This design was run with a modified .lib file in place of the original IHP SG13G2 PDK's. Gate delays, capacitances and power were changed (see the excerpt below), so these are not the results of the original IHP SG13G2. The PDK's .lef, .gds and wire RC files are unchanged.

File: src/rtl/bus_access_pkg.sv
// Shared types and helpers for the bus access sequencer.
package bus_access_pkg;

  typedef enum logic [1:0] {
    S_IDLE   = 2'd0,
    S_FIRST  = 2'd1,
    S_SECOND = 2'd2,
    S_DONE   = 2'd3
  } state_e;

  localparam logic [1:0] SZ_BYTE  = 2'd0;
  localparam logic [1:0] SZ_HALF  = 2'd1;
  localparam logic [1:0] SZ_WORD  = 2'd2;
  localparam logic [1:0] SZ_DWORD = 2'd3;

  // Lanes touched by an n-byte access at offset off, over two bus words:
  // low BUS_BYTES bits are the first word, the next BUS_BYTES the second.
  function automatic logic [15:0] lane_mask(input logic [3:0] off, input logic [3:0] n);
    logic [15:0] ones;
    ones = (16'd1 << n) - 16'd1;
    return ones << off;
  endfunction

endpackage

File: src/rtl/bus_access_unit_byte_rotator.sv
// Byte-granular barrel rotator; LEFT=1 rotates towards higher lanes.
module byte_rotator #(
  parameter int BUS_BYTES = 2,
  parameter bit LEFT      = 1'b1,
  localparam int DW = 8 * BUS_BYTES,
  localparam int OW = $clog2(BUS_BYTES)
) (
  input  logic [DW-1:0] data_i,
  input  logic [OW-1:0] amt_i,
  output logic [DW-1:0] data_o
);

  logic [OW-1:0] src;

  always_comb begin
    data_o = '0;
    src    = '0;
    for (int b = 0; b < BUS_BYTES; b++) begin
      src = LEFT ? (OW'(b) - amt_i) : (OW'(b) + amt_i);
      data_o[8*b +: 8] = data_i[8*src +: 8];
    end
  end

endmodule

File: src/rtl/bus_access_unit.sv
// Load/store sequencer: splits unaligned accesses into up to two bus
// transactions, merges read lanes and extends the load result.
module bus_access_unit
  import bus_access_pkg::*;
#(
  parameter int BUS_BYTES = 2,
  parameter int ADDR_W    = 16,
  parameter int SIZE_W    = 2,
  localparam int DW = 8 * BUS_BYTES,
  localparam int OW = $clog2(BUS_BYTES)
) (
  input  logic                 clk,
  input  logic                 reset,
  input  logic                 req_valid,
  output logic                 req_ready,
  input  logic                 req_write,
  input  logic [ADDR_W-1:0]    req_addr,
  input  logic [SIZE_W-1:0]    req_size,
  input  logic                 req_signed,
  input  logic [DW-1:0]        req_wdata,
  output logic                 resp_valid,
  output logic [DW-1:0]        resp_rdata,
  output logic                 bus_valid,
  output logic                 bus_write,
  output logic [ADDR_W-1:0]    bus_addr,
  output logic [BUS_BYTES-1:0] bus_be,
  output logic [DW-1:0]        bus_wdata,
  input  logic                 bus_ready,
  input  logic [DW-1:0]        bus_rdata
);

  localparam logic [SIZE_W-1:0] MAX_SZ = SIZE_W'(OW);

  state_e              state_q, state_d;
  logic                write_q, signed_q;
  logic [ADDR_W-1:0]   addr_q;
  logic [3:0]          n_q;
  logic [DW-1:0]       wdata_q, merge_q, merge_d;

  logic                  accept;
  logic [SIZE_W-1:0]     eff_sz;
  logic [3:0]            n_acc;
  logic [OW-1:0]         off;
  logic [2*BUS_BYTES-1:0] lanes;
  logic [BUS_BYTES-1:0]  be_first, be_second, cap_be;
  logic                  split;
  logic [ADDR_W-1:0]     aligned;
  logic [DW-1:0]         cap_bits, rot_rd, ext;
  logic                  sgn;

  assign accept = req_valid && (state_q == S_IDLE);
  assign eff_sz = (req_size > MAX_SZ) ? MAX_SZ : req_size;
  assign n_acc  = 4'd1 << eff_sz;

  assign off       = addr_q[OW-1:0];
  assign lanes     = (2*BUS_BYTES)'(lane_mask(4'(off), n_q));
  assign be_first  = lanes[BUS_BYTES-1:0];
  assign be_second = lanes[2*BUS_BYTES-1:BUS_BYTES];
  assign split     = |be_second;
  assign aligned   = {addr_q[ADDR_W-1:OW], {OW{1'b0}}};

  always_comb begin
    state_d = state_q;
    case (state_q)
      S_IDLE:   if (req_valid) state_d = S_FIRST;
      S_FIRST:  if (bus_ready) state_d = split ? S_SECOND : S_DONE;
      S_SECOND: if (bus_ready) state_d = S_DONE;
      S_DONE:   state_d = S_IDLE;
      default:  state_d = S_IDLE;
    endcase
  end

  always_comb begin
    bus_valid = 1'b0;
    bus_be    = '0;
    bus_addr  = aligned;
    case (state_q)
      S_FIRST: begin
        bus_valid = 1'b1;
        bus_be    = be_first;
      end
      S_SECOND: begin
        bus_valid = 1'b1;
        bus_be    = be_second;
        bus_addr  = aligned + ADDR_W'(BUS_BYTES);
      end
      default: ;
    endcase
  end

  assign bus_write  = write_q && bus_valid;
  assign req_ready  = (state_q == S_IDLE);
  assign resp_valid = (state_q == S_DONE);

  // Read lanes land in bus-lane order; the two words never overlap.
  always_comb begin
    cap_be   = (state_q == S_SECOND) ? be_second : be_first;
    cap_bits = '0;
    for (int b = 0; b < BUS_BYTES; b++) cap_bits[8*b +: 8] = {8{cap_be[b]}};
    merge_d = merge_q;
    if (accept)
      merge_d = '0;
    else if (bus_valid && bus_ready && !write_q)
      merge_d = (merge_q & ~cap_bits) | (bus_rdata & cap_bits);
  end

  byte_rotator #(.BUS_BYTES(BUS_BYTES), .LEFT(1'b1)) u_st_rot (
    .data_i(wdata_q), .amt_i(off), .data_o(bus_wdata)
  );

  byte_rotator #(.BUS_BYTES(BUS_BYTES), .LEFT(1'b0)) u_ld_rot (
    .data_i(merge_q), .amt_i(off), .data_o(rot_rd)
  );

  always_comb begin
    sgn = 1'b0;
    ext = '0;
    for (int b = 0; b < BUS_BYTES; b++)
      if (b == int'(n_q) - 1) sgn = rot_rd[8*b+7];
    for (int b = 0; b < BUS_BYTES; b++)
      ext[8*b +: 8] = (b < int'(n_q)) ? rot_rd[8*b +: 8] : {8{sgn & signed_q}};
  end

  assign resp_rdata = (state_q == S_DONE && !write_q) ? ext : '0;

  always_ff @(posedge clk) begin
    if (reset) begin
      state_q  <= S_IDLE;
      write_q  <= 1'b0;
      signed_q <= 1'b0;
      addr_q   <= '0;
      n_q      <= '0;
      wdata_q  <= '0;
      merge_q  <= '0;
    end else begin
      state_q <= state_d;
      merge_q <= merge_d;
      if (accept) begin
        write_q  <= req_write;
        signed_q <= req_signed;
        addr_q   <= req_addr;
        n_q      <= n_acc;
        wdata_q  <= req_wdata;
      end
    end
  end

endmodule

File: config.mk
export PLATFORM = ihp-sg13g2
export DESIGN_NAME = bus_access_unit
export DESIGN_NICKNAME = d
export VERILOG_FILES = /design/src/rtl/bus_access_pkg.sv /design/src/rtl/bus_access_unit_byte_rotator.sv /design/src/rtl/bus_access_unit.sv
export SDC_FILE = /design/constraint.sdc
export NUM_CORES = 1
export LEC_CHECK = 0
export BUFFER_PORTS_ARGS = -buffer_cell sg13g2_buf_2
export CELL_PAD_IN_SITES_DETAIL_PLACEMENT = 0
export CELL_PAD_IN_SITES_GLOBAL_PLACEMENT = 2
export CORE_ASPECT_RATIO = 1.1
export CORE_MARGIN = 20
export CORE_UTILIZATION = 30
export DETAILED_ROUTE_END_ITERATION = 10
export LIB_FILES = /design/modified/sg13g2_stdcell_typ_1p20V_25C.lib
export PLACE_DENSITY = 0.82
export SYNTH_ARGS = -nofsm -noshare
export SYNTH_HDL_FRONTEND = slang
export SYNTH_SLANG_ARGS = --single-unit
File: constraint.sdc
create_clock -name clk -period 1.23 [get_ports clk]
set_clock_uncertainty 0.05 [all_clocks]
set_input_delay 0.369 -clock clk [delete_from_list [all_inputs] [get_ports clk]]
set_output_delay 0.369 -clock clk [all_outputs]
set_load 0.05 [all_outputs]
File: ihp-sg13g2_excerpts/config.mk
# Some lines of ihp-sg13g2/config.mk
# The design's config.mk overrides what is set with ?=.
export DONT_USE_CELLS += \
sg13g2_lgcp_1 \
sg13g2_sighold \
sg13g2_slgcp_1 \
sg13g2_dfrbp_2
export CORE_MARGIN ?= 17.5
export PLACE_DENSITY ?= 0.65
export MIN_ROUTING_LAYER    ?= Metal2
export MAX_ROUTING_LAYER    ?= Metal5
File: ihp-sg13g2_excerpts/tech.lef
# Some lines of ihp-sg13g2/lef/sg13g2_tech.lef
LAYER Metal1
  TYPE ROUTING ;
  DIRECTION HORIZONTAL ;
  PITCH 0.42 ;
  WIDTH 0.16 ;
END Metal1
LAYER Metal2
  TYPE ROUTING ;
  DIRECTION VERTICAL ;
  PITCH 0.48 ;
  WIDTH 0.20 ;
END Metal2
LAYER Metal3
  TYPE ROUTING ;
  DIRECTION HORIZONTAL ;
  PITCH 0.42 ;
  WIDTH 0.20 ;
END Metal3
LAYER Metal4
  TYPE ROUTING ;
  DIRECTION VERTICAL ;
  PITCH 0.48 ;
  WIDTH 0.20 ;
END Metal4
LAYER Metal5
  TYPE ROUTING ;
  DIRECTION HORIZONTAL ;
  PITCH 0.42 ;
  WIDTH 0.20 ;
END Metal5
# Some lines of ihp-sg13g2/lef/sg13g2_stdcell.lef
SITE CoreSite
  CLASS CORE ;
  SIZE 0.48 BY 3.78 ;
END CoreSite
File: ihp-sg13g2_excerpts/setRC.tcl
# Some lines of ihp-sg13g2/setRC.tcl
# kohm/um and pF/um, for estimates until the routed wires are extracted.
set_layer_rc -layer Metal2 -resistance 2.53519E-03 -capacitance 1.69121E-04
set_layer_rc -layer Metal3 -resistance 1.54329E-03 -capacitance 1.82832E-04
set_layer_rc -layer Metal4 -resistance 6.31424E-04 -capacitance 1.66454E-04
set_layer_rc -layer Metal5 -resistance 6.84051E-04 -capacitance 8.57431E-05
set_wire_rc -signal -resistance 2.07259E-03 -capacitance 1.73072E-04
set_wire_rc -clock -resistance 2.48603E-03 -capacitance 1.44812E-04
File: ihp-sg13g2_excerpts/modified/cells.lib
/* Modified .lib (not the original IHP SG13G2 values) */
/* An excerpt, not the whole library; the values are the modified ones that the flow read. It holds,
   for a selection of cell families, the type with the most total area after synthesis of the first
   run. It also covers part of the worst setup path after synthesis of the first run. Delay tables
   are given for some arcs of that path, cut to the rows and columns near its slews and loads.
   Further tables are examples, with their first few index points only. Everything else is left out.
   */
/* /design/modified/sg13g2_stdcell_typ_1p20V_25C.lib (modified) */
library (sg13g2_stdcell_typ_1p20V_25C) {
  delay_model : table_lookup;
  capacitive_load_unit (1,pf);
  leakage_power_unit : "1pW";
  time_unit : "1ns";
  voltage_unit : "1V";
  nom_voltage : 1.2;
  power_lut_template (POWER_7x7ds1) {
    variable_1 : input_transition_time;
    variable_2 : total_output_net_capacitance;
  }
  lu_table_template (TIMING_DELAY_7x7ds1) {
    variable_1 : input_net_transition;
    variable_2 : total_output_net_capacitance;
  }
  power_lut_template (passive_POWER_7x1ds1) {
    variable_1 : input_transition_time;
  }
  cell (sg13g2_a21oi_1) {
    area : 9.072;
    cell_leakage_power : 87.0025;
    pin (Y) {
      direction : "output";
      function : "!((A1*A2)+B1)";
      timing () {
        related_pin : "A1";
        timing_sense : negative_unate;
        timing_type : combinational;
        cell_rise (TIMING_DELAY_7x7ds1) {
          index_1 ("0.0186, 0.0966");
          index_2 ("0.001, 0.0234, 0.039");
          values ( \
            "0.0478484, 0.182277, 0.274111", \
            "0.0741008, 0.215385, 0.307651" \
          );
        }
      }
    }
    pin (A1) {
      direction : "input";
      capacitance : 0.0037674;
      rise_capacitance : 0.0037324;
      fall_capacitance : 0.0038024;
    }
    pin (A2) {
      direction : "input";
      capacitance : 0.00381186;
      rise_capacitance : 0.00386977;
      fall_capacitance : 0.00375395;
    }
    pin (B1) {
      direction : "input";
      capacitance : 0.00359786;
      rise_capacitance : 0.003686;
      fall_capacitance : 0.00350974;
    }
  }
  cell (sg13g2_and2_1) {
    area : 9.072;
    cell_leakage_power : 99.0792;
    pin (X) {
      direction : "output";
      function : "(A*B)";
      timing () {
        related_pin : "A";
        timing_sense : positive_unate;
        timing_type : combinational;
        cell_rise (TIMING_DELAY_7x7ds1) {
          index_1 ("0.0186, 0.0966, 0.174");
          index_2 ("0.001, 0.0234, 0.039");
          values ( \
            "0.0391155, 0.0796984, 0.105483", \
            "0.0581074, 0.0992645, 0.125004", \
            "0.0705705, 0.112215, 0.138088" \
          );
        }
      }
    }
    pin (A) {
      direction : "input";
      capacitance : 0.0031782;
      rise_capacitance : 0.00318046;
      fall_capacitance : 0.00317593;
    }
    pin (B) {
      direction : "input";
      capacitance : 0.00317015;
      rise_capacitance : 0.00323687;
      fall_capacitance : 0.00310343;
    }
  }
  cell (sg13g2_buf_1) {
    area : 7.2576;
    cell_leakage_power : 60.6744;
    pin (X) {
      direction : "output";
      function : "A";
      timing () {
        related_pin : "A";
        timing_sense : positive_unate;
        timing_type : combinational;
        cell_rise (TIMING_DELAY_7x7ds1) {
          index_1 ("0.0186, 0.0966, 0.174");
          index_2 ("0.001, 0.0234");
          values ( \
            "0.0313116, 0.0726485", \
            "0.0522738, 0.0940136", \
            "0.0653864, 0.107591" \
          );
        }
      }
    }
    pin (A) {
      direction : "input";
      capacitance : 0.00285187;
      rise_capacitance : 0.00288884;
      fall_capacitance : 0.0028149;
    }
  }
  cell (sg13g2_dfrbpq_1) {
    area : 48.9888;
    cell_leakage_power : 479.885;
    pin (Q) {
      direction : "output";
      function : "IQ";
      timing () {
        related_pin : "CLK";
        timing_sense : non_unate;
        timing_type : rising_edge;
        cell_fall (TIMING_DELAY_7x7ds1) {
          index_1 ("0.0186, 0.0966");
          index_2 ("0.0234, 0.039, 0.0648");
          values ( \
            "0.17775, 0.207171, 0.25573", \
            "0.209825, 0.239363, 0.287896" \
          );
        }
      }
    }
    pin (CLK) {
      direction : "input";
      capacitance : 0.00240962;
      rise_capacitance : 0.00258333;
      fall_capacitance : 0.00220696;
      internal_power () {
        rise_power (passive_POWER_7x1ds1) {
          index_1 ("0.0186, 0.0966");
          values ( \
            "0.0176749, 0.0170568" \
          );
        }
      }
    }
    pin (D) {
      direction : "input";
      capacitance : 0.00123507;
      rise_capacitance : 0.00122629;
      fall_capacitance : 0.00124386;
    }
    pin (RESET_B) {
      direction : "input";
      capacitance : 0.00442539;
      rise_capacitance : 0.00443403;
      fall_capacitance : 0.00441819;
    }
    ff (IQ,IQN) {
      clear : "RESET_B'";
      clocked_on : "CLK";
      next_state : "D";
    }
  }
  cell (sg13g2_inv_1) {
    area : 5.4432;
    cell_leakage_power : 30.8716;
    pin (Y) {
      direction : "output";
      function : "!(A)";
      timing () {
        related_pin : "A";
        timing_sense : negative_unate;
        timing_type : combinational;
        cell_rise (TIMING_DELAY_7x7ds1) {
          index_1 ("0.0186, 0.0966, 0.174");
          index_2 ("0.001, 0.0234");
          values ( \
            "0.0146009, 0.0602768", \
            "0.0282817, 0.0904391", \
            "0.0351161, 0.114331" \
          );
        }
      }
    }
    pin (A) {
      direction : "input";
      capacitance : 0.00352696;
      rise_capacitance : 0.00359062;
      fall_capacitance : 0.00346332;
    }
  }
  cell (sg13g2_mux2_1) {
    area : 18.144;
    cell_leakage_power : 234.022;
    pin (X) {
      direction : "output";
      function : "(!S*A0)+(S*A1)";
      timing () {
        related_pin : "A0";
        timing_sense : positive_unate;
        timing_type : combinational;
        cell_rise (TIMING_DELAY_7x7ds1) {
          index_1 ("0.0186, 0.0966");
          index_2 ("0.001, 0.0234");
          values ( \
            "0.068431, 0.1296", \
            "0.0991918, 0.160649" \
          );
        }
      }
      internal_power () {
        related_pin : "S";
        rise_power (POWER_7x7ds1) {
          index_1 ("0.0186, 0.0966");
          index_2 ("0.001, 0.0234, 0.039");
          values ( \
            "0.00862293, 0.0089845, 0.00901063", \
            "0.00853616, 0.00887939, 0.00893487" \
          );
        }
      }
    }
    pin (A0) {
      direction : "input";
      capacitance : 0.00264152;
      rise_capacitance : 0.00268186;
      fall_capacitance : 0.00260118;
    }
    pin (A1) {
      direction : "input";
      capacitance : 0.00274038;
      rise_capacitance : 0.00278056;
      fall_capacitance : 0.0027002;
    }
    pin (S) {
      direction : "input";
      capacitance : 0.00479779;
      rise_capacitance : 0.00484176;
      fall_capacitance : 0.00475383;
    }
  }
  cell (sg13g2_nand2_1) {
    area : 7.2576;
    cell_leakage_power : 42.2477;
    pin (Y) {
      direction : "output";
      function : "!(A*B)";
      internal_power () {
        related_pin : "B";
        rise_power (POWER_7x7ds1) {
          index_1 ("0.0186, 0.0966, 0.174");
          index_2 ("0.001, 0.0234");
          values ( \
            "0.00184142, 0.0019807", \
            "0.00169741, 0.0018522", \
            "0.00180724, 0.00179398" \
          );
        }
      }
    }
    pin (A) {
      direction : "input";
      capacitance : 0.00288593;
      rise_capacitance : 0.00292764;
      fall_capacitance : 0.00284422;
    }
    pin (B) {
      direction : "input";
      capacitance : 0.00297812;
      rise_capacitance : 0.00309603;
      fall_capacitance : 0.0028602;
    }
  }
  cell (sg13g2_nand2b_2) {
    area : 14.5152;
    pin (Y) {
      direction : "output";
      function : "!(!A_N*B)";
      timing () {
        related_pin : "A_N";
        timing_sense : positive_unate;
        timing_type : combinational;
        cell_fall (TIMING_DELAY_7x7ds1) {
          index_1 ("0.0186, 0.0966");
          index_2 ("0.001, 0.0468");
          values ( \
            "0.08674, 0.19388", \
            "0.126059, 0.23343" \
          );
        }
      }
    }
    pin (A_N) {
      direction : "input";
      capacitance : 0.00219968;
      rise_capacitance : 0.00223209;
      fall_capacitance : 0.00216728;
    }
    pin (B) {
      direction : "input";
      capacitance : 0.00561566;
      rise_capacitance : 0.00570838;
      fall_capacitance : 0.00552294;
    }
  }
  cell (sg13g2_nand4_1) {
    area : 10.8864;
    pin (Y) {
      direction : "output";
      function : "!(A*B*C*D)";
      timing () {
        related_pin : "B";
        timing_sense : negative_unate;
        timing_type : combinational;
        cell_fall (TIMING_DELAY_7x7ds1) {
          index_1 ("0.0966, 0.174, 0.3294");
          index_2 ("0.001, 0.0234");
          values ( \
            "0.100018, 0.289662", \
            "0.119002, 0.320943", \
            "0.146433, 0.377833" \
          );
        }
      }
    }
    pin (A) {
      direction : "input";
      capacitance : 0.00287103;
      rise_capacitance : 0.00290247;
      fall_capacitance : 0.00283958;
    }
    pin (B) {
      direction : "input";
      capacitance : 0.00301034;
      rise_capacitance : 0.00310698;
      fall_capacitance : 0.00291369;
    }
    pin (C) {
      direction : "input";
      capacitance : 0.00302907;
      rise_capacitance : 0.00313842;
      fall_capacitance : 0.00291972;
    }
    pin (D) {
      direction : "input";
      capacitance : 0.00299934;
      rise_capacitance : 0.00312127;
      fall_capacitance : 0.00287742;
    }
  }
  cell (sg13g2_nor2b_1) {
    area : 9.072;
    cell_leakage_power : 71.6419;
    pin (Y) {
      direction : "output";
      function : "!(A+!B_N)";
    }
    pin (A) {
      direction : "input";
      capacitance : 0.00318659;
      rise_capacitance : 0.00326714;
      fall_capacitance : 0.00310604;
    }
    pin (B_N) {
      direction : "input";
      capacitance : 0.00246986;
      rise_capacitance : 0.00250278;
      fall_capacitance : 0.00243696;
    }
  }
  cell (sg13g2_nor4_2) {
    area : 21.7728;
    pin (Y) {
      direction : "output";
      function : "!(A+B+C+D)";
      timing () {
        related_pin : "A";
        timing_sense : negative_unate;
        timing_type : combinational;
        cell_rise (TIMING_DELAY_7x7ds1) {
          index_1 ("0.0966, 0.174");
          index_2 ("0.001, 0.0468");
          values ( \
            "0.131194, 0.395635", \
            "0.147181, 0.414388" \
          );
        }
      }
    }
    pin (A) {
      direction : "input";
      capacitance : 0.00627718;
      rise_capacitance : 0.00620466;
      fall_capacitance : 0.00634969;
    }
    pin (B) {
      direction : "input";
      capacitance : 0.0062317;
      rise_capacitance : 0.00621279;
      fall_capacitance : 0.00625061;
    }
    pin (C) {
      direction : "input";
      capacitance : 0.00618255;
      rise_capacitance : 0.00621316;
      fall_capacitance : 0.00615193;
    }
    pin (D) {
      direction : "input";
      capacitance : 0.00603203;
      rise_capacitance : 0.00623336;
      fall_capacitance : 0.00583069;
    }
  }
  cell (sg13g2_o21ai_1) {
    area : 9.072;
    cell_leakage_power : 72.1848;
    pin (Y) {
      direction : "output";
      function : "!((A1+A2)*B1)";
      timing () {
        related_pin : "A1";
        timing_sense : negative_unate;
        timing_type : combinational;
        cell_rise (TIMING_DELAY_7x7ds1) {
          index_1 ("0.0186, 0.0966, 0.174");
          index_2 ("0.001, 0.0234");
          values ( \
            "0.0675099, 0.225863", \
            "0.0963018, 0.258592", \
            "0.115023, 0.286603" \
          );
        }
      }
    }
    pin (A1) {
      direction : "input";
      capacitance : 0.0034727;
      rise_capacitance : 0.00356811;
      fall_capacitance : 0.00337729;
    }
    pin (A2) {
      direction : "input";
      capacitance : 0.00344082;
      rise_capacitance : 0.00363337;
      fall_capacitance : 0.00324827;
    }
    pin (B1) {
      direction : "input";
      capacitance : 0.00330592;
      rise_capacitance : 0.00339861;
      fall_capacitance : 0.00321323;
    }
  }
  cell (sg13g2_or2_1) {
    area : 9.072;
    cell_leakage_power : 82.7244;
    pin (X) {
      direction : "output";
      function : "(A+B)";
      timing () {
        related_pin : "A";
        timing_sense : positive_unate;
        timing_type : combinational;
        cell_rise (TIMING_DELAY_7x7ds1) {
          index_1 ("0.0186, 0.0966, 0.174");
          index_2 ("0.001, 0.0234, 0.039");
          values ( \
            "0.0450934, 0.0978728, 0.132619", \
            "0.0748243, 0.128022, 0.162811", \
            "0.0939976, 0.147891, 0.182647" \
          );
        }
      }
    }
    pin (A) {
      direction : "input";
      capacitance : 0.00237;
      rise_capacitance : 0.00236093;
      fall_capacitance : 0.00237906;
    }
    pin (B) {
      direction : "input";
      capacitance : 0.00220524;
      rise_capacitance : 0.002255;
      fall_capacitance : 0.00215546;
    }
  }
  cell (sg13g2_tiehi) {
    area : 7.2576;
    cell_leakage_power : 47.0335;
    pin (L_HI) {
      direction : "output";
      function : "1";
    }
  }
  cell (sg13g2_xnor2_1) {
    area : 14.5152;
    cell_leakage_power : 169.447;
    pin (Y) {
      direction : "output";
      function : "!(A^B)";
      timing () {
        related_pin : "B";
        timing_sense : non_unate;
        timing_type : combinational;
        cell_rise (TIMING_DELAY_7x7ds1) {
          index_1 ("0.0966, 0.174, 0.3294");
          index_2 ("0.039, 0.0648, 0.108");
          values ( \
            "0.245229, 0.364222, 0.563448", \
            "0.273423, 0.392429, 0.591507", \
            "0.328165, 0.45052, 0.649885" \
          );
        }
      }
    }
    pin (A) {
      direction : "input";
      capacitance : 0.00646506;
      rise_capacitance : 0.00650323;
      fall_capacitance : 0.00642689;
    }
    pin (B) {
      direction : "input";
      capacitance : 0.00585156;
      rise_capacitance : 0.00587605;
      fall_capacitance : 0.00582706;
    }
  }
}
(results with the modified .lib)
After elaboration in Yosys (flattened, before gate mapping)
Index checks and enable logic that the tools add are counted.
{ "totals": {"reg_bits": 56, "latchBits": 0, "mem_bits_rw": 0, "romBits": 0, "in_bits": 56, "output_inout_bits": 54, "elab_cells": 62, "n_memories": 0} }
{ "classes": {"add_sub_neg": 6, "n_mul": 0, "div_mod_pow": 0, "order_cmp": 3, "n_eq_ne": 7, "shifts": 7, "mux": 15, "n_bitwise": 5, "n_reduce_logical": 12} }
{ "op_table": {"columns": ["cell", "n"], "rows": [
  ["16-bit by 5-bit variable part select with 8-bit output", 4],
  ["16-bit bitwise AND", 2],
  ["32-bit zero test", 1],
  ["16-bit 2-to-1 mux", 2],
  ["16-bit by 2-bit adder with 16-bit output (second input constant)", 1],
  ["8-bit 2-to-1 mux", 2],
  ["16-bit NOT", 1],
  ["16-bit OR", 1],
  ["1-bit by 4-bit left shift with 16-bit output (first input constant)", 1],
  ["16-bit by 1-bit left shift with 4-bit output", 1],
  ["16-bit by 1-bit subtractor with 16-bit output (second input constant)", 1],
  ["2-bit 2-to-1 mux", 5],
  ["1-bit by 4-bit less-than comparator with 1-bit output (first input constant)", 2],
  ["2-bit one-hot mux with 4 select lines", 1],
  ["2-bit inequality test (second input constant)", 3],
  ["2-bit OR reduction", 3],
  ["2-bit by 5-bit == test with 1-bit output (first input constant)", 1],
  ["1-bit logical AND", 5],
  ["4-bit by 1-bit subtractor with 5-bit output (second input constant)", 1],
  ["2-bit == test (second input constant)", 2],
  ["1-bit 2-to-1 mux", 4],
  ["2-bit one-hot mux with 2 select lines", 1],
  ["1-bit by 2-bit left shift with 4-bit output (first input constant)", 1],
  ["3-bit AND reduction", 1],
  ["other kinds (7)", 8]
]} }

Logic depth before layout (Yosys ltp)
Gate-level depths: netlist of the first run.
{ "depth": {"depth_word": 7, "mapped_depth": 6} }

By module
From an unflattened synthesis of the first run, not the netlist that was laid out.
{ "unflattened": {"hier_cells": 361, "area_unflattened_um2": 6003.8} }
{ "by_module_without_submodules": {"columns": ["mod", "instances", "cells_per_inst", "area_each_um2"], "rows": [
  ["bus_access_unit", 1, 325, 5220.0],
  ["byte_rotator", 2, 18, 391.9]
]} }

Worst setup path before layout of the first run
Ideal clock, no wire load.
{ "synth_path": {"path_kind": "reg-to-output", "start": "register state_q[0]", "end": "output port bus_addr[15]", "arrival_ns": 1.087, "path_slack_ns": -0.276, "path_stages_with_launch": 5, "path_buffers": 0, "cell_sequence": "dfrbpq_1 -> nand2b_2 -> nor4_2 -> nand4_1 -> xnor2_1"} }
{ "synth_between": {"elab_chain_len": 2} }
{ "synth_lines": {"columns": ["element", "line", "source"], "rows": [
  ["start, declared", "bus_access_unit.sv:34", "state_e state_q, state_d;"],
  ["start signal, assigned", "bus_access_unit.sv:136", "state_q <= state_d;"],
  ["2-bit == test", "bus_access_unit.sv:77", "case (state_q)"],
  ["16-bit 2-to-1 mux", "bus_access_unit.sv:77", null],
  ["end, declared", "bus_access_unit.sv:25", "output logic [ADDR_W-1:0] bus_addr,"]
]} }
Every way passes these cells.

Worst setup path in the final report of the first run
{ "layout_path": {"start": "register addr_q[3]", "end": "output port bus_addr[11]"} }
{ "layout_between": {"elab_chain_len": 2} }
{ "layout_lines": {"columns": ["element", "line", "source"], "rows": [
  ["start, declared", "bus_access_unit.sv:36", "logic [ADDR_W-1:0] addr_q;"],
  ["start signal, assigned", "bus_access_unit.sv:141", "addr_q <= req_addr;"],
  ["16-bit by 2-bit adder with 16-bit output", "bus_access_unit.sv:85", "bus_addr = aligned + ADDR_W'(BUS_BYTES);"],
  ["16-bit 2-to-1 mux", "bus_access_unit.sv:77", null]
]} }
Every way passes these cells.

Cells and area after synthesis of the first run, for the excerpt's cell types
{ "synth_cells_by_type": {"columns": ["cell", "n", "area_um2"], "rows": [
  ["dfrbpq_1", 54, 2645.4],
  ["mux2_1", 41, 743.9],
  ["nand2_1", 83, 602.4],
  ["a21oi_1", 53, 480.8],
  ["and2_1", 38, 344.7],
  ["xnor2_1", 13, 188.7],
  ["buf_1", 24, 174.2],
  ["nor2b_1", 9, 81.6],
  ["nand4_1", 5, 54.4],
  ["or2_1", 3, 27.2],
  ["nor4_2", 1, 21.8],
  ["o21ai_1", 2, 18.1],
  ["inv_1", 3, 16.3],
  ["nand2b_2", 1, 14.5],
  ["tiehi", 1, 7.3],
  ["other types (14)", 37, 377.4],
  ["all cells", 368, 5798.8]
]} }

Slew, load and delay along the worst setup path after synthesis of the first run
Ideal clock, no wire load.
{ "synth_path_start": {"path_kind": "reg-to-output", "launch_clk_at_ns": 0.0000} }
{ "synth_arcs": {"columns": ["cell", "arc", "edges", "input_slew_ns", "fanout", "output_load_pF", "cell_delay_ns"], "rows": [
  ["dfrbpq_1", "CLK to Q", "rise to fall", 0.0000, 8, 0.0268, 0.1765],
  ["nand2b_2", "A_N to Y", "fall to fall", 0.0755, 7, 0.0274, 0.1773],
  ["nor4_2", "A to Y", "fall to rise", 0.1073, 6, 0.0212, 0.2500],
  ["nand4_1", "B to Y", "rise to fall", 0.2316, 1, 0.0058, 0.1750],
  ["xnor2_1", "B to Y", "fall to rise", 0.1293, 1, 0.0500, 0.3079]
]} }
{ "synth_path_end": {"arrival_ns": 1.0867, "required_ns": 0.8110, "path_slack_ns": -0.2757} }

(results with the modified .lib)
==> results of run 1 <==
[worst max-delay path by stage]
stage / from / endpoint / slack [ps] / cells after the start
after floorplan: addr_q[6] / bus_addr[15] / -210 / 4
after global routing: addr_q[9] / bus_addr[13] / -280 / 7
final: addr_q[3] / bus_addr[11] / -180 / 9
after global placement: addr_q[9] / bus_addr[15] / -80 / 6
after detailed placement: addr_q[9] / bus_addr[15] / -110 / 6
after CTS: addr_q[9] / bus_addr[15] / -200 / 6
[state kept, by name, summed over array words and instances (netlist names)]
signal and count:
addr_q 16, n_q 2, merge_q 16, write_q 1, signed_q 1, wdata_q 16, state_q 2
[repair_timing]
| action | 4_1_cts | 5_1_grt |
|---|---|---|
| resized for setup | 29 | 37 |
| hold endpoints to repair | 0 | 0 |
| pin swaps | 11 | 9 |
| endpoints found under the setup margin | 37 | 41 |
| setup buffers | 4 | 7 |
[cell usage after synthesis]
| master | instances | area, µm² |
|---|---|---|
| mux2_2 | 1 | 20.0 |
| nor2_1 | 10 | 72.6 |
| nor3_2 | 1 | 16.3 |
| nand3b_1 | 1 | 12.7 |
| nand3_1 | 5 | 45.4 |
| a21oi_1 | 53 | 481 |
| a21oi_2 | 1 | 14.5 |
| mux2_1 | 41 | 744 |
| a221oi_1 | 1 | 14.5 |
| buf_1 | 24 | 174 |
| or2_2 | 2 | 21.8 |
| or2_1 | 3 | 27.2 |
| o21ai_1 | 2 | 18.1 |
| inv_1 | 3 | 16.3 |
| nor3_1 | 3 | 27.2 |
| nand2b_2 | 1 | 14.5 |
| nand4_1 | 5 | 54.4 |
| and2_1 | 38 | 345 |
| dfrbpq_1 | 54 | 2650 |
| nor2b_1 | 9 | 81.6 |
| nand2_2 | 1 | 10.9 |
| tiehi | 1 | 7.26 |
| nand2_1 | 83 | 602 |
| xnor2_1 | 13 | 189 |
| nor4_2 | 1 | 21.8 |
| xor2_1 | 3 | 43.5 |
| nand2b_1 | 5 | 45.4 |
| tielo | 1 | 7.26 |
| or3_1 | 2 | 25.4 |
[worst max-delay path: stages, from the launching register on]
cell and delay (ps):
dfrbpq_1 150, nand3_1 100, buf_2 70, nor4_2 170, buf_2 90, buf_1 60, buf_8 50, nand2_2 40
xnor2_1 70, buf_4 90
[power by group through the flow]
stage / Sequential, mW / Clock, mW / Combinational [mW]
2_1_floorplan: 4.05 / 0 / 0.405
3_3_place_gp: 4.05 / 0 / 0.654
3_5_place_dp: 4.05 / 0 / 0.656
4_1_cts: 4.03 / 1.11 / 0.674
5_1_grt: 4.04 / 1.18 / 0.747
6_report: 4.03 / 1.08 / 0.689
[metal layers]
| metal | global-route usage | vias up | wire [µm] | part of all wire |
|---|---|---|---|---|
| Metal1 | - | 1641 | - | - |
| Metal2 | 0.151 | 1266 | 7900 | 0.56 |
| Metal3 | 0.0962 | 15 | 6180 | 0.44 |
| Metal4 | 0 | 0 | 92 | 0.0065 |
| Metal5 | 0 | - | 0 | 0 |
[logic make-up after synthesis]
logic type / share of synthesized area
AO/OA/AOI/OAI: 0.0911
XOR/XNOR: 0.0401
buffers and inverters: 0.0329
flip-flops: 0.456
multiplexers: 0.132
other: 0.00250
AND/OR/NAND/NOR: 0.246
[cell type report]
cell class / count / area share
Clock buffer: 15 / 0.0309
Inverter: 3 / 0.00197
Multi-Input combinational cell: 285 / 0.370
Sequential cell: 54 / 0.321
Tie cell: 55 / 0.0482
Timing Repair Buffer: 174 / 0.227
[through the flow]
| stage | cells | hold slack (ps) | utilization | setup TNS, ps |
|---|---|---|---|---|
| 3_5_place_dp | 562 | 224 | 0.411 | -424 |
| 6_report | 586 | 225 | 0.448 | -1380 |
| 5_1_grt | 586 | 249 | 0.448 | -2490 |
| 3_3_place_gp | 562 | 220 | 0.411 | -306 |
| 4_1_cts | 581 | 229 | 0.434 | -1300 |
| 2_1_floorplan | 421 | 201 | - | -1590 |
==> results_dict.tcl, run 1 <==
set metrics [dict create \
    status "finished with violations" \
    violations "setup timing" \
    critPathCaptureType "output pin" \
    worstMarginPinSlew_ps 209 \
    num_rows 37 \
    p_switching_uw 910 \
    ys_seq_elements 54 \
    post_dp_cell_area_mm2 0.00759 \
    slew_headroom 0.916 \
    root_buffer "buf_8" \
    critPathArrivalTime_ps 1000 \
    layout_commonest_cell "buf_2" \
    drive_gt1_frac 0.317 \
    critPathLaunchType "flop" \
    drv_slew 0 \
    core_mm2 0.0185 \
    p_leak_nw 532 \
    final_area_mm2 0.00828 \
    fin_crit_sh 1.15 \
    wire_per_inst_um 24.2 \
    cellPowerDensity_mw_per_mm2 700 \
    grt_max_degree 9 \
    yosysUniqueCellTypes 29 \
    hold_path_depth 2 \
    pre_cts_ws_ps -108 \
    routed_wl_um 14200 \
    finalHoldViolCount 0 \
    p_clk_frac 0.186 \
    area_growth_pct 42.7 \
    fillCellCount 1199 \
    rr_worst_depth 7 \
    clk_path_buf_depth 2 \
    grt_use_total 0.0604 \
    io_pins 110 \
    cts_tree "built" \
    swShare 0.157 \
    path_clk_slew_ps 20 \
    die_h_um 186 \
    worstReg2RegStart "state_q[1]" \
    hpwl_um 11500 \
    clkLatencyLatePin_ps 110 \
    drv_cap 0 \
    whs_endpoint "wdata_q[3]" \
    avgSynthCellArea_um2 15.8 \
    seq_area_frac_synth 0.456 \
    synth_area_mm2 0.00580 \
    drv_fanout 0 \
    r2r_end "merge_q[0]" \
    firstDrtPassIters 4 \
    io_buffers 108 \
    final_cell_mix "buf_2, nand2_1, tiehi" \
    path_class "flop to output pin" \
    combPwrFrac 0.119 \
    routed-via-count 2922 \
    p_seq_frac 0.695 \
    cts.htree.levels 3 \
    cts_made_buffers 9 \
    peakVddDrop_mv 15.5 \
    post-route-min-period_ps 1410 \
    drc 0 \
    antenna_found_initial 0 \
    drt_iter0_drc 113 \
    p_int_mw 4.88 \
    grt-ovfl-total 0 \
    fp.dieArea_mm2 0.0321 \
    synth_warnings 1 \
    cp_max_fo 3 \
    tap_cells 0 \
    grt_pass1_vias 3194 \
    setup_violations 11 \
    setup_slack_ps -184 \
    die_w_um 173 \
    synthCells 368 \
    min_from "wdata_q[3]" \
    hold_buffers 0 \
    nNetsFinal 638 \
    seq_area_mm2 0.00266 \
    rrSetupSlack_ps 220 \
    cts.sinks 54 \
    grt_first_pass_wirelength_um 21300 \
    rsz0062_at_grt "true" \
    vias_per_cell 4.99 \
    multi_input_area_mm2 0.00306 \
    initial_core_util 0.314 \
    antenna_left 0 \
    fmax_mhz 707 \
    hold_class "flop to flop" \
    total_power_mw 5.79 \
    cp.required_ps 810 \
    gp_congestion 0.525 \
    diodes 0 \
]
Note: power is estimated with default switching activity, not from simulation.
==> run 2: changes to the inputs <==
Settings changed: PLACE_DENSITY 0.82 to 0.81, SYNTH_HIERARCHICAL set to 1.
(results with the modified .lib)
==> run 2 against run 1 <==
  * The flow still finishes with violations (setup timing)
  * Utilization fell by 2.1 points
  * Cell count fell by 0.68%
  * Wire length shrank 1.3%
  * Worst setup slack improved by 97 ps
  * Combinational power shrank 2%
  * Power shrank 0.40%
  * Cell area decreased by 0.35%
  * Die area up 2.7%
  * Fmax up 7.4%
  * Non-clock buffer count unchanged
  * Clock power about the same
  * Register-to-register slack worse by 60 ps
  * Largest power group unchanged
==> results_dict.tcl, run 2 <==
set metrics [dict create \
    nNetsFinal 633 \
    hpwl_um 11400 \
    core_mm2 0.0193 \
    setup_slack_ps -87.2 \
    post-route-min-period_ps 1320 \
    status "finished with violations" \
    violations "setup timing" \
    num_rows 38 \
    slew_headroom 0.926 \
    final_cell_mix "buf_2, nand2_1, tiehi, buf_1, dfrbpq_1" \
    synth_top_area_share 0.441 \
    initial_core_util 0.311 \
    cts_made_buffers 9 \
    cp.depth 7 \
    ys_seq_elements 54 \
    peakVddDrop_mv 10.0 \
    seq_area_mm2 0.00266 \
    worst_path_max_delay_cell "dfrbpq_2" \
    cts_tree "built" \
    fillCellCount 1247 \
    gp_congestion 0.552 \
    synthTopCellsByCount "nand2_1, dfrbpq_1, a21oi_1" \
    clkLatencyLatePin_ps 110 \
    root_buffer "buf_8" \
    max_stage_delay_ps 150 \
    firstDrtPassIters 4 \
    cp.required_ps 810 \
    vias_per_cell 5.03 \
    hold_buffers 0 \
    fin_crit_sh 1.07 \
    layout_commonest_cell "buf_2" \
    path_class "flop to output pin" \
    critPathCaptureType "output pin" \
    grt_max_degree 9 \
    yosysUniqueCellTypes 32 \
    crit_start "state_q[0]" \
    grt-ovfl-total 0 \
    routed-via-count 2929 \
    cp_max_fo 5 \
    cts.htree.levels 3 \
    grt_use_total 0.0568 \
    rsz0062_at_grt "true" \
    cellPowerDensity_mw_per_mm2 700 \
    worstReg2RegStart "state_q[1]" \
    yosysTopAreaCell "dfrbpq_1" \
    drive_gt1_frac 0.323 \
    die_w_um 175 \
    io_pins 110 \
    synth_ff_type "dfrbpq_1" \
    final_area_mm2 0.00825 \
    rrSetupSlack_ps 160 \
    io_buffers 108 \
    wire_per_inst_um 24.0 \
    finalHoldViolCount 0 \
    drv_slew 0 \
    seq_area_frac_synth 0.441 \
    path_cells "nand2b_2 > buf_1 > nor3_2 > buf_2 > nand4_1 > xnor2_1 > buf_4" \
    fmax_mhz 759 \
    p_leak_nw 581 \
    critPathLaunchType "flop" \
    rr_worst_depth 10 \
    synth_warnings 5 \
    avgSynthCellArea_um2 16.6 \
    post_dp_cell_area_mm2 0.00756 \
    pre_cts_ws_ps 9.62 \
    synth.most_common_cell "nand2_1" \
    setup_violations 9 \
    drc 0 \
    hold_path_depth 2 \
    cts.sinks 54 \
    synthCells 361 \
    drv_fanout 0 \
    multi_input_area_mm2 0.00310 \
    yosys-top-cells-area "dfrbpq_1, mux2_1, nand2_1" \
    final_cells 582 \
    drt_iter0_drc 117 \
    r2r_end "wdata_q[15]" \
    drv_cap 0 \
    die_h_um 188 \
    crit_end "bus_addr[10]" \
    critPathArrivalTime_ps 900 \
    hold_class "flop to flop" \
    grt_pass1_vias 3265 \
    diodes 0 \
    reg_top3 "addr_q x16, merge_q x16, wdata_q x16" \
    synth_area_mm2 0.00600 \
    routed_wl_um 14000 \
    tap_cells 0 \
    clk_path_buf_depth 2 \
    placed_cells 553 \
    critPathTopFamily "simple AND/OR/NAND/NOR gates" \
    grt_first_pass_wirelength_um 21300 \
    worstMarginPinSlew_ps 185 \
    critPathBufInv 3 \
    area_growth_pct 37.4 \
    fp.dieArea_mm2 0.0329 \
    antenna_found_initial 0 \
    path_clk_slew_ps 20 \
    antenna_left 0 \
]
-- run 2: repair_timing --
action | CTS | global route
gates cloned | 0 | 0
endpoints found under the setup margin | 35 | 40
pin swaps | 5 | 18
setup buffers | 5 | 8
resized for setup | 23 | 36
-- run 2: worst min-delay path by stage --
stage	startpoint	end	slack [ps]
2_1_floorplan	signed_q	signed_q	200
3_3_place_gp	signed_q	signed_q	220
3_5_place_dp	signed_q	signed_q	220
4_1_cts	signed_q	signed_q	230
5_1_grt	signed_q	signed_q	240
6_report	signed_q	signed_q	220
-- run 2: layout make-up --
type                    count  share of cell area
clock buffers              16              0.0319
inverters                   4             0.00264
multi-input cells         279               0.376
flip-flops and latches     54               0.322
tie cells                  55              0.0484
repair buffers            174               0.219
-- run 2: kinds of logic after synthesis --
kind of cell,synth area share
AOI/OAI and AO/OA,0.0774
xor gates and xnor gates,0.0387
buffers and inverters,0.0556
DFF,0.441
muxes,0.152
other,0.00242
and+or+nand+nor,0.233
-- run 2: report_power, final --
part	internal, mW	switching [mW]	total, mW
clock network	0.618	0.447	1.07
registers	3.99	0.0389	4.03
logic	0.277	0.401	0.678
total	4.88	0.887	5.77
-- run 2: routing by layer --
| metal | vias to the layer above | global-route usage | wire (µm) |
|---|---|---|---|
| Metal5 | - | 0 | 0 |
| Metal2 | 1272 | 0.133 | 7440 |
| Metal4 | 0 | 0 | 69 |
| Metal1 | 1629 | - | - |
| Metal3 | 28 | 0.0981 | 6480 |
-- run 2: metrics by stage --
step | util | setup TNS (ps) | total power, mW | hold slack, ps
floorplan | - | -1090 | 4.50 | 201
global placement | 0.392 | 0 | 4.70 | 216
detailed placement | 0.392 | 0 | 4.70 | 223
CTS | 0.413 | -582 | 5.80 | 228
global route | 0.427 | -1550 | 5.94 | 242
finish | 0.427 | -485 | 5.77 | 224
-- run 2: tightest hold or removal path: cells and delay by family, from the launching register on --
family          cells  cell delay, ps
simple gates        1              40
compound gates      1              50
flops               1             150
==> run 3: changes to the inputs <==
Settings changed: CORE_ASPECT_RATIO 1.1 to not set.
(results with the modified .lib)
==> run 3 against run 2 <==
  * The run still ends with setup timing unresolved
  * Worst hold slack worse by 3.4 ps
  * Critical path depth is 1 higher
  * Sequential cell count stayed put
  * Power is 0.14% lower
  * Clock power hardly changed
  * Die area hardly changed
  * Sequential share of layout area is 0.20 points lower
==> results_dict.tcl, run 3 (synthesis results as in run 2) <==
set metrics [dict create \
    rsz0062_at_grt "true" \
    swShare 0.154 \
    peakVddDrop_mv 7.80 \
    gp_congestion 0.540 \
    timing.hold.ws_ps 220 \
    nNetsFinal 640 \
    path_clk_slew_ps 20 \
    drc 0 \
    routed_wl_um 14000 \
    fp.dieArea_mm2 0.0329 \
    antenna_left 0 \
    p_seq_frac 0.699 \
    post_dp_cell_area_mm2 0.00755 \
    critPathCaptureType "output pin" \
    num_rows 36 \
    wire_per_inst_um 23.8 \
    cellPowerDensity_mw_per_mm2 694 \
    reg_top3 "addr_q x16, merge_q x16, wdata_q x16" \
    cts_made_buffers 9 \
    io_pins 110 \
    fillCellCount 1221 \
    status "finished with violations" \
    diodes 0 \
    p_clk_frac 0.182 \
    critPathArrivalTime_ps 950 \
    tap_cells 0 \
    grt_use_total 0.0582 \
    slew_headroom 0.911 \
    clk_path_buf_depth 2 \
    hold_buffers 0 \
    final_cells 588 \
    setup_violations 13 \
    grt_first_pass_wirelength_um 21700 \
    rr_worst_depth 9 \
    final_cell_mix "buf_2, nand2_1, buf_1" \
    root_buffer "buf_8" \
    critPathLaunchType "flop" \
    hold_class "flop to flop" \
    path_class "flop to output pin" \
    die_h_um 181 \
    area_growth_pct 38.2 \
    antenna_found_initial 0 \
    cp.required_ps 810 \
    grt_max_degree 9 \
    initial_core_util 0.313 \
    cts_tree "built" \
    drv_fanout 0 \
    placed_cells 555 \
    setup_slack_ps -140 \
    p_int_mw 4.88 \
    core_mm2 0.0192 \
    cts.sinks 54 \
    p_leak_nw 577 \
    drv_slew 0 \
    drv_cap 0 \
    finalHoldViolCount 0 \
    clkLatencyLatePin_ps 110 \
    cts.htree.levels 3 \
    drt_iter0_drc 92 \
    drive_gt1_frac 0.330 \
    routed-via-count 2912 \
    combPwrFrac 0.119 \
    io_buffers 108 \
    fmax_mhz 730 \
    post-route-min-period_ps 1370 \
    final_area_mm2 0.00830 \
    worstMarginPinSlew_ps 223 \
    p_switching_uw 886 \
    fin_crit_sh 1.11 \
    die_w_um 181 \
    cp_max_fo 4 \
    grt-ovfl-total 0 \
    violations "setup timing" \
    layout_commonest_cell "buf_2" \
    hold_path_depth 2 \
    vias_per_cell 4.95 \
    firstDrtPassIters 4 \
    grt_pass1_vias 3266 \
    hpwl_um 11400 \
]
## run 3: changes by cell type in the layout (fill, tap and decap cells not counted)
cell / delta
nor2_1: -1
buf_2: +5
nand2_1: -1
buf_4: -1
buf_1: +2
nand2_2: +1
nor2_2: +1
## run 3: worst paths after layout
path                       end  slack (ps)        from
hold / removal        signed_q         220    signed_q
hold reg to reg       signed_q         220    signed_q
setup / recovery  bus_addr[10]        -140  state_q[0]
setup reg to reg   wdata_q[10]         190  state_q[0]
## run 3: per-layer routing
metal	wire [µm]	vias up	global-route usage
Metal2	7490	1255	0.138
Metal1	-	1643	-
Metal3	6450	14	0.0989
Metal4	59	0	0
Metal5	0	-	0
## run 3: power by group through the flow
stage          combinational, mW  clock [mW]  sequential, mW
3_3_place_gp               0.647           0            4.05
2_1_floorplan              0.441           0            4.05
3_5_place_dp               0.650           0            4.05
5_1_grt                    0.746        1.16            4.03
6_report                   0.685        1.05            4.03
4_1_cts                    0.673        1.09            4.03
## run 3: final cells by class
cell class | count | area (µm²) | share of cell area
inverters | 4 | 21.8 | 0.00262
clock buffers | 15 | 256 | 0.0308
multi-input cells | 279 | 3110 | 0.375
flip-flops and latches | 54 | 2660 | 0.320
repair buffers | 181 | 1860 | 0.224
tie cells | 55 | 399 | 0.0481
## run 3: worst max-delay path, cell delays in order (launching register included)
cell and delay [ps]:
dfrbpq_2 150, nand2b_2 130, buf_2 60, nor3_2 80, buf_2 70, buf_2 50, nand4_1 110, xnor2_1 90
buf_4 90
## run 3: metrics by stage
step,TNS (ps),total power [mW],setup slack (ps),util
2_1_floorplan,-1090,4.50,-142,-
5_1_grt,-2100,5.94,-203,0.432
3_5_place_dp,-24.8,4.70,-13.9,0.393
3_3_place_gp,0,4.70,0.924,0.393
6_report,-1080,5.76,-140,0.432
4_1_cts,-918,5.79,-145,0.419
## run 3: timing repair
action,CTS,global route
endpoints found under the hold margin,0,0
cloned,0,0
resized for setup,38,31
pin swaps,13,12
setup buffers,7,12
endpoints found under the setup margin,38,36
